File: config.mk
export PLATFORM = asap7
export DESIGN_NAME = regfile_access_ctrl
export DESIGN_NICKNAME = d
export VERILOG_FILES = /design/src/rtl/regfile_access_ctrl.sv
export SDC_FILE = /design/constraint.sdc
export NUM_CORES = 1
export LEC_CHECK = 0
export ABC_CLOCK_PERIOD_IN_PS = 255
export BUFFER_PORTS_ARGS = -buffer_cell BUFx2_ASAP7_75t_R
export CORE_MARGIN = 0.5
export CORE_UTILIZATION = 40
export CORNER = BC
export DETAILED_ROUTE_END_ITERATION = 8
export HOLD_SLACK_MARGIN = 5.0
export PLACE_DENSITY = 0.71
export SYNTH_ARGS = -nofsm -noshare
export SYNTH_HDL_FRONTEND = slang
export SYNTH_SLANG_ARGS = --single-unit
File: constraint.sdc
# times in ps, capacitances in fF
create_clock -name clk -period 255 [get_ports clk]
set_input_delay 0 -clock clk [delete_from_list [all_inputs] [get_ports clk]]
set_output_delay 0 -clock clk [all_outputs]
set_load 2 [all_outputs]
File: src/rtl/regfile_access_ctrl.sv
// Sequencing controller for a 1R/1W register file: accepts one operation over a
// valid/ready request channel, issues the reads/writes, and returns results.
module regfile_access_ctrl #(
  parameter int DATA_W = 16,
  parameter int ADDR_W = 3
) (
  input  logic              clk,
  input  logic              reset_n,
  input  logic              req_valid,
  output logic              req_ready,
  input  logic [1:0]        req_op,
  input  logic [ADDR_W-1:0] req_rn,
  input  logic [ADDR_W-1:0] req_rm,
  input  logic [ADDR_W-1:0] req_rd,
  input  logic [DATA_W-1:0] req_wdata,
  output logic [ADDR_W-1:0] rf_readnum,
  input  logic [DATA_W-1:0] rf_data_out,
  output logic [ADDR_W-1:0] rf_writenum,
  output logic              rf_write,
  output logic [DATA_W-1:0] rf_data_in,
  output logic              rsp_valid,
  input  logic              rsp_ready,
  output logic [DATA_W-1:0] rsp_a,
  output logic [DATA_W-1:0] rsp_b,
  output logic [7:0]        txn_count
);

  localparam logic [1:0] OP_READ2 = 2'b00;
  localparam logic [1:0] OP_WRITE = 2'b01;
  localparam logic [1:0] OP_READ1 = 2'b10;
  localparam logic [1:0] OP_MOVE  = 2'b11;

  typedef enum logic [2:0] {IDLE, RDA, RDB, WR, RSP} state_t;

  state_t            state, state_next;
  logic [1:0]        op_reg;
  logic [ADDR_W-1:0] rn_reg, rm_reg, rd_reg;
  logic [DATA_W-1:0] wdata_reg, a_reg, b_reg;
  logic [7:0]        count_reg;

  always_ff @(posedge clk) begin
    if (!reset_n) state <= IDLE;
    else          state <= state_next;
  end

  always_comb begin
    state_next = state;
    case (state)
      IDLE: if (req_valid) state_next = (req_op == OP_WRITE) ? WR : RDA;
      RDA: begin
        case (op_reg)
          OP_READ2: state_next = RDB;
          OP_MOVE:  state_next = WR;
          default:  state_next = RSP;
        endcase
      end
      RDB:     state_next = RSP;
      WR:      state_next = RSP;
      RSP:     if (rsp_ready) state_next = IDLE;
      default: state_next = IDLE;
    endcase
  end

  // Operand/result registers; MOVE routes the read value into wdata_reg for its WR cycle.
  always_ff @(posedge clk) begin
    if (!reset_n) begin
      op_reg    <= '0;
      rn_reg    <= '0;
      rm_reg    <= '0;
      rd_reg    <= '0;
      wdata_reg <= '0;
      a_reg     <= '0;
      b_reg     <= '0;
      count_reg <= '0;
    end else begin
      case (state)
        IDLE: begin
          if (req_valid) begin
            op_reg    <= req_op;
            rn_reg    <= req_rn;
            rm_reg    <= req_rm;
            rd_reg    <= req_rd;
            wdata_reg <= req_wdata;
          end
        end
        RDA: begin
          a_reg <= rf_data_out;
          if (op_reg == OP_MOVE) wdata_reg <= rf_data_out;
        end
        RDB:     b_reg <= rf_data_out;
        WR:      a_reg <= wdata_reg;
        RSP:     if (rsp_ready) count_reg <= count_reg + 8'd1;
        default: ;
      endcase
    end
  end

  always_comb begin
    req_ready   = 1'b0;
    rf_readnum  = '0;
    rf_writenum = '0;
    rf_write    = 1'b0;
    rf_data_in  = '0;
    rsp_valid   = 1'b0;
    rsp_a       = '0;
    rsp_b       = '0;
    case (state)
      IDLE: req_ready  = 1'b1;
      RDA:  rf_readnum = (op_reg == OP_MOVE) ? rm_reg : rn_reg;
      RDB:  rf_readnum = rm_reg;
      WR: begin
        // Gated by reset so a reset landing on the WR cycle never corrupts the file.
        rf_write    = reset_n;
        rf_writenum = rd_reg;
        rf_data_in  = wdata_reg;
      end
      RSP: begin
        rsp_valid = 1'b1;
        rsp_a     = a_reg;
        rsp_b     = (op_reg == OP_READ2) ? b_reg : '0;
      end
      default: ;
    endcase
  end

  assign txn_count = count_reg;

endmodule

==> results of run 1 <==
metal layers:
metal / track usage [%] / vias to the layer above / share of wire [%]
M1: - / 1895 / -
M2: 21.8 / 2491 / 37
M3: 19.8 / 387 / 48
M4: 2.97 / 90 / 11
M5: 3.84 / 0 / 4.6
M6: 0 / 0 / 0
M7: 0 / - / 0
cells in the final DEF, fill, tap and decap left out, drive strengths merged:
cell type,netlist,routed
AND2,18,18
AND3,7,7
AND4,17,17
AND5,2,2
AO21,21,21
AO221,16,16
AO32,1,1
AOI21,1,1
BUF,40,254
DFFHQN,70,70
INV,33,33
NAND2,46,46
NOR2,55,55
OA21,5,5
OA211,59,59
OA222,1,1
OAI21,3,3
OAI22,3,3
OR2,2,2
OR3,14,14
OR4,5,5
OR5,1,1
XNOR2,1,1
worst min path at each step:
| stage | cells after the start | to | slack (ps) |
|---|---|---|---|
| detailed placement | 2 | rd_reg[1] | 23 |
| global placement | 2 | rm_reg[0] | 22 |
| global route | 5 | rm_reg[0] | 6 |
| finish | 5 | rm_reg[0] | 9 |
| CTS | 4 | wdata_reg[0] | 6 |
| floorplan | 1 | b_reg[0] | 11 |
layout make-up:
cell class                      count  area [um2]
Clock buffer                       15        1.60
Fill cell                         691        58.2
Inverter                           33        1.46
Multi-Input combinational cell    278        28.1
Sequential cell                    70        20.4
Tap cell                           84        2.45
Timing Repair Buffer              239        17.6
cells by family (layout without fill, tap and decap cells):
kind of cell | after synthesis | in the layout | synth area share, %
flip-flops | 70 | 70 | 38.3
AO/OA/AOI/OAI | 110 | 110 | 23.9
buffers and inverters | 73 | 287 | 9.03
AND/OR/NAND/NOR | 167 | 167 | 28.4
XOR/XNOR | 1 | 1 | 0.301
worst reg2reg max path, delay by kind of cell, from the launching register on:
family / cells / stage delay [ps]
flops: 1 / 59
simple gates: 2 / 113
compound gates: 1 / 30
buf+inv: 1 / 28
per-stage QoR:
step                      area, um2  setup WS (ps)  hold WS [ps]  utilization (%)  power [mW]
after global placement         61.3           22.2          22.5             47.2       0.779
final                          71.6           9.04          8.51             55.1        1.10
after global routing           71.6           1.41          6.32             55.1        1.13
after CTS                      71.5           9.48          6.37             55.1        1.10
after floorplan                53.3           66.3          11.1                -       0.744
after detailed placement       61.3           17.8          22.5             47.2       0.782
timing repair:
action,CTS,global route
hold buffers,118,1
endpoints found under the hold margin,65,1
setup endpoints to repair,0,0
power by group through the flow:
stage	clock (mW)	combinational, mW	sequential (mW)
2_1_floorplan	0	0.217	0.528
3_3_place_gp	0	0.245	0.533
3_5_place_dp	0	0.248	0.534
4_1_cts	0.287	0.297	0.520
5_1_grt	0.301	0.312	0.522
6_report	0.284	0.299	0.520
==> results.sh, run 1 <==
export IMPL_status="complete, no violations"
export IMPL_final_setup_tns_ps=0
export IMPL_row_count=42
export IMPL_avgSynthCellArea_um2=0.127
export IMPL_start_kind="register"
export IMPL_yosysWarnings=1
export IMPL_drive_above_1_share_pct=54.0
export IMPL_grt_first_pass_wirelength_mm=2.07
export IMPL_drt_total_wl_mm=1.27
export IMPL_post_cts_setup_buffers=0
export IMPL_cap_violations=0
export IMPL_internal_power_mw=0.786
export IMPL_io_buffers=111
export IMPL_synth_top_cell_area_share_pct=38.3
export IMPL_routedWlPerCell_um=1.76
export IMPL_path_common_cell="OR3x1"
export IMPL_finalCritPeriodShare_pct=96.5
export IMPL_hp_class="in2reg"
export IMPL_powerDensity_mw_per_mm2=15400
export IMPL_skew_ps=2.18
export IMPL_max_stage_delay_ps=53
export IMPL_r2r_start="state[2]"
export IMPL_fin_crit_ps=246
export IMPL_switching_share_pct=28.7
export IMPL_cp_required_ps=255
export IMPL_synth_ff_latch_count=70
export IMPL_diodes=0
export IMPL_hold_viol_final=0
export IMPL_cts_root_buf="BUFx4"
export IMPL_synth_most_common_cell="DFFHQNx1"
export IMPL_cts_sinks=70
export IMPL_ir_drop_uv=3890
export IMPL_dp_cells=585
export IMPL_wl_m4_um=134
export IMPL_core_um2=130
export IMPL_synth_area_leader_cell="DFFHQNx1"
export IMPL_routed_via_density=6.76
export IMPL_crit_end="rsp_b[9]"
export IMPL_syn_to_final_growth_pct=34.4
export IMPL_slowest_stage="DFFHQNx1"
export IMPL_rr_worst_depth=4
export IMPL_via_count=4863
export IMPL_yosysUniqueCellTypes=29
export IMPL_synth_area_leaders="DFFHQNx1 (38%), OA211x2 (13%), NOR2x1 (9.0%)"
export IMPL_worstPathArrival_ps=246
export IMPL_grt_max_degree=71
export IMPL_combinationalPowerShare_pct=27.1
export IMPL_ctsHtreeMaxLevel=3
export IMPL_ys_async_sr_fraction_pct=0
export IMPL_r2r_slack_ps=18
export IMPL_drtIter0Drc=150
export IMPL_path_clk_slew_ps=16
export IMPL_rsz0062_at_grt="false"
export IMPL_crit_path_max_fanout=16
export IMPL_wl_m3_um=607
export IMPL_cts_buffers=9
export IMPL_fin_nets=678
export IMPL_drt_pass1_iterations=4
export IMPL_die_area_um2=157
export IMPL_synth_net_count=468
export IMPL_cp_top_family="simple AND/OR/NAND/NOR gates"
export IMPL_slew_violations=0
export IMPL_path_cells="INVx1, OR3x1, OR3x1, BUFx3, NOR2x1, BUFx2"
export IMPL_ant_nets=0
export IMPL_switchingPower_mw=0.316
export IMPL_rr_endpoint="wdata_reg[9]"
export IMPL_clockBufferDepth=2
export IMPL_synthTopCellsByCount="DFFHQNx1 (70), OA211x2 (59), NOR2x1 (55)"
export IMPL_grt_pass1_vias=4577
export IMPL_worst_path_buf_inv=3
export IMPL_slew_limit_headroom_pct=43.5
export IMPL_path_class="reg2out"
export IMPL_setup_violations=0
export IMPL_die_h_um=12.5
export IMPL_clock_latency_ps=46
export IMPL_cp_depth=6
export IMPL_fmax_mhz=4070
export IMPL_global_route_overflow_total=0
export IMPL_wl_m2_um=465
export IMPL_start_util_pct=41.0
export IMPL_max_slew_worst_pin_slew_ps=181
export IMPL_drc_errors=0
export IMPL_io_pins=112
export IMPL_synth_flop_cell="DFFHQNx1"
export IMPL_netlist_area_um2=53.3
export IMPL_final_cells=719
export IMPL_clkPwrFrac_pct=25.7
export IMPL_cts_resized=0
export IMPL_dp_hpwl_um=828
export IMPL_power_leakage_nw=42.9
export IMPL_grt_util_all_layers_pct=9.93
export IMPL_die_w_um=12.5
export IMPL_endpoint_kind="primary output"
export IMPL_yosysSeqAreaShare_pct=38.3
export IMPL_netlist_instances=421
export IMPL_finalWeightedCongestion=0.553
export IMPL_crit_start="state[0]"
export IMPL_seq_power_share_pct=47.2
export IMPL_min_delay_start="req_rm[0]"
export IMPL_cts_tree="built"
No activity file was read; power rests on OpenSTA's default activity.
==> inputs of run 2 (changes only) <==
--- a/config.mk
+++ b/config.mk
@@ -6,13 +6,13 @@
 export NUM_CORES = 1
 export LEC_CHECK = 0
 export ABC_CLOCK_PERIOD_IN_PS = 255
-export BUFFER_PORTS_ARGS = -buffer_cell BUFx2_ASAP7_75t_R
 export CORE_MARGIN = 0.5
 export CORE_UTILIZATION = 40
 export CORNER = BC
 export DETAILED_ROUTE_END_ITERATION = 8
+export DONT_BUFFER_PORTS = 1
 export HOLD_SLACK_MARGIN = 5.0
-export PLACE_DENSITY = 0.71
+export PLACE_DENSITY = 0.54
 export SYNTH_ARGS = -nofsm -noshare
 export SYNTH_HDL_FRONTEND = slang
 export SYNTH_SLANG_ARGS = --single-unit
==> results.sh, run 2 (synthesis gave the netlist of run 1 again) <==
export IMPL_io_pins=112
export IMPL_setup_violations=0
export IMPL_cts_buffers=9
export IMPL_crit_end="rsp_b[12]"
export IMPL_cts_sinks=70
export IMPL_via_count=4525
export IMPL_row_count=42
export IMPL_wl_m4_um=117
export IMPL_io_buffers=0
export IMPL_drc_errors=0
export IMPL_die_h_um=12.5
export IMPL_cts_root_buf="BUFx4"
export IMPL_max_stage_delay_ps=49
export IMPL_clock_latency_ps=47
export IMPL_power_leakage_nw=40.1
export IMPL_grt_first_pass_wirelength_mm=1.94
export IMPL_routedWlPerCell_um=1.98
export IMPL_wl_m3_um=572
export IMPL_grt_pass1_vias=3936
export IMPL_dp_cells=476
export IMPL_dp_hpwl_um=816
export IMPL_n_fill_cell=723
export IMPL_cp_required_ps=255
export IMPL_wl_m2_um=550
export IMPL_crit_start="state[0]"
export IMPL_fin_crit_ps=245
export IMPL_fmax_mhz=4080
export IMPL_max_slew_worst_pin_slew_ps=162
export IMPL_syn_to_final_growth_pct=27.0
export IMPL_drt_total_wl_mm=1.31
export IMPL_r2r_start="state[1]"
export IMPL_ctsHtreeMaxLevel=3
export IMPL_finalWeightedCongestion=0.578
export IMPL_global_route_overflow_total=0
export IMPL_drt_pass1_iterations=4
export IMPL_grt_util_all_layers_pct=9.62
export IMPL_path_common_cell="BUFx3"
export IMPL_rr_worst_depth=6
export IMPL_start_util_pct=41.0
export IMPL_routed_via_density=6.87
export IMPL_cap_violations=0
export IMPL_start_kind="register"
export IMPL_rr_endpoint="wdata_reg[9]"
export IMPL_rsz0062_at_grt="false"
export IMPL_slew_violations=0
export IMPL_path_class="reg2out"
export IMPL_path_clk_slew_ps=17
export IMPL_clockBufferDepth=2
export IMPL_slowest_stage="DFFHQNx2"
export IMPL_dpl_cell_area_um2=53.5
export IMPL_die_w_um=12.5
export IMPL_grt_max_degree=71
export IMPL_status="complete, no violations"
export IMPL_final_setup_tns_ps=0
export IMPL_final_cells=659
export IMPL_crit_path_max_fanout=20
export IMPL_drive_above_1_share_pct=49.7
export IMPL_r2r_slack_ps=13
export IMPL_cts_tree="built"
export IMPL_fin_nets=617
export IMPL_layout_common_cells="BUFx2 (167), DFFHQNx1 (68), OA211x2 (59), NOR2x1 (55), NAND2x1 (44)"
export IMPL_ir_drop_uv=4680
export IMPL_skew_ps=2.70
export IMPL_drtIter0Drc=121
export IMPL_die_area_um2=157
export IMPL_powerDensity_mw_per_mm2=17300
export IMPL_diodes=0
export IMPL_hp_class="in2reg"
export IMPL_finalCritPeriodShare_pct=96.0
export IMPL_worstPathArrival_ps=245
export IMPL_hold_viol_final=0
export IMPL_core_um2=130
export IMPL_cp_top_family="simple AND/OR/NAND/NOR gates"
export IMPL_holdWs_ps=7.38
export IMPL_layout_commonest_cell="BUFx2"
export IMPL_slew_limit_headroom_pct=49.3
export IMPL_stdcell_area_um2=67.7
export IMPL_ant_nets=0
export IMPL_worst_path_buf_inv=3
export IMPL_path_cells="INVx1, BUFx3, OR3x2, OR3x1, BUFx3, NOR2x1"
export IMPL_cp_depth=6
export IMPL_endpoint_kind="primary output"
run 2: what timing repair did:
item | in CTS | in global routing
gates resized for setup | 0 | 3
endpoints found under the hold margin | 70 | 39
setup buffers | 0 | 1
hold buffers | 103 | 63
setup endpoints to repair | 0 | 20
run 2: cell type report:
cell class	count	area (um2)	share of cell area, %
Sequential cell	70	20.4	30.2
Clock inverter	1	0.0729	0.108
Timing Repair Buffer	178	13.3	19.6
Clock buffer	15	1.92	2.84
Multi-Input combinational cell	278	28.1	41.5
Tap cell	84	2.45	3.62
Inverter	33	1.46	2.15
run 2: worst reg2reg max path, delay by kind of cell (launching register included):
kind	cells	stage delay, ps
AO/OA/AOI/OAI	2	67
buffers and inverters	2	27
flip-flops	1	54
AND/OR/NAND/NOR	2	87
run 2: power by group:
part	total, mW	leakage [nW]	switching [mW]	internal, mW
sequential	0.519	11.5	0.0384	0.480
combinational	0.311	27.0	0.141	0.170
clock	0.342	1.64	0.154	0.189
run 2: how the worst min path moves through the flow:
stage                   start      endpoint  slack, ps  cells past startpoint
2_1_floorplan  rf_data_out[0]      b_reg[0]         11                      1
3_3_place_gp          reset_n      state[1]          6                      1
3_5_place_dp          reset_n      state[1]          6                      1
4_1_cts          req_wdata[7]  wdata_reg[7]        -22                      2
5_1_grt             req_rn[2]     rn_reg[2]          5                      5
6_report            req_valid     op_reg[0]          7                      4
run 2: stage by stage:
| step | utilization, % | setup slack [ps] | total power, mW |
|---|---|---|---|
| after detailed placement | 41.2 | 19.9 | 0.751 |
| after global routing | 52.1 | 0.314 | 1.20 |
| after floorplan | - | 66.3 | 0.744 |
| final | 52.1 | 10.1 | 1.17 |
| after CTS | 48.5 | 1.69 | 1.14 |
| after global placement | 41.2 | 21.5 | 0.750 |
run 2: routing by layer:
layer,up-vias,part of all wire [%],GRT usage (%)
M7,-,0,0
M6,0,0,0
M5,0,5.1,4.68
M3,309,44,15.9
M4,79,9.0,3.00
M2,2363,42,24.1
M1,1774,-,-
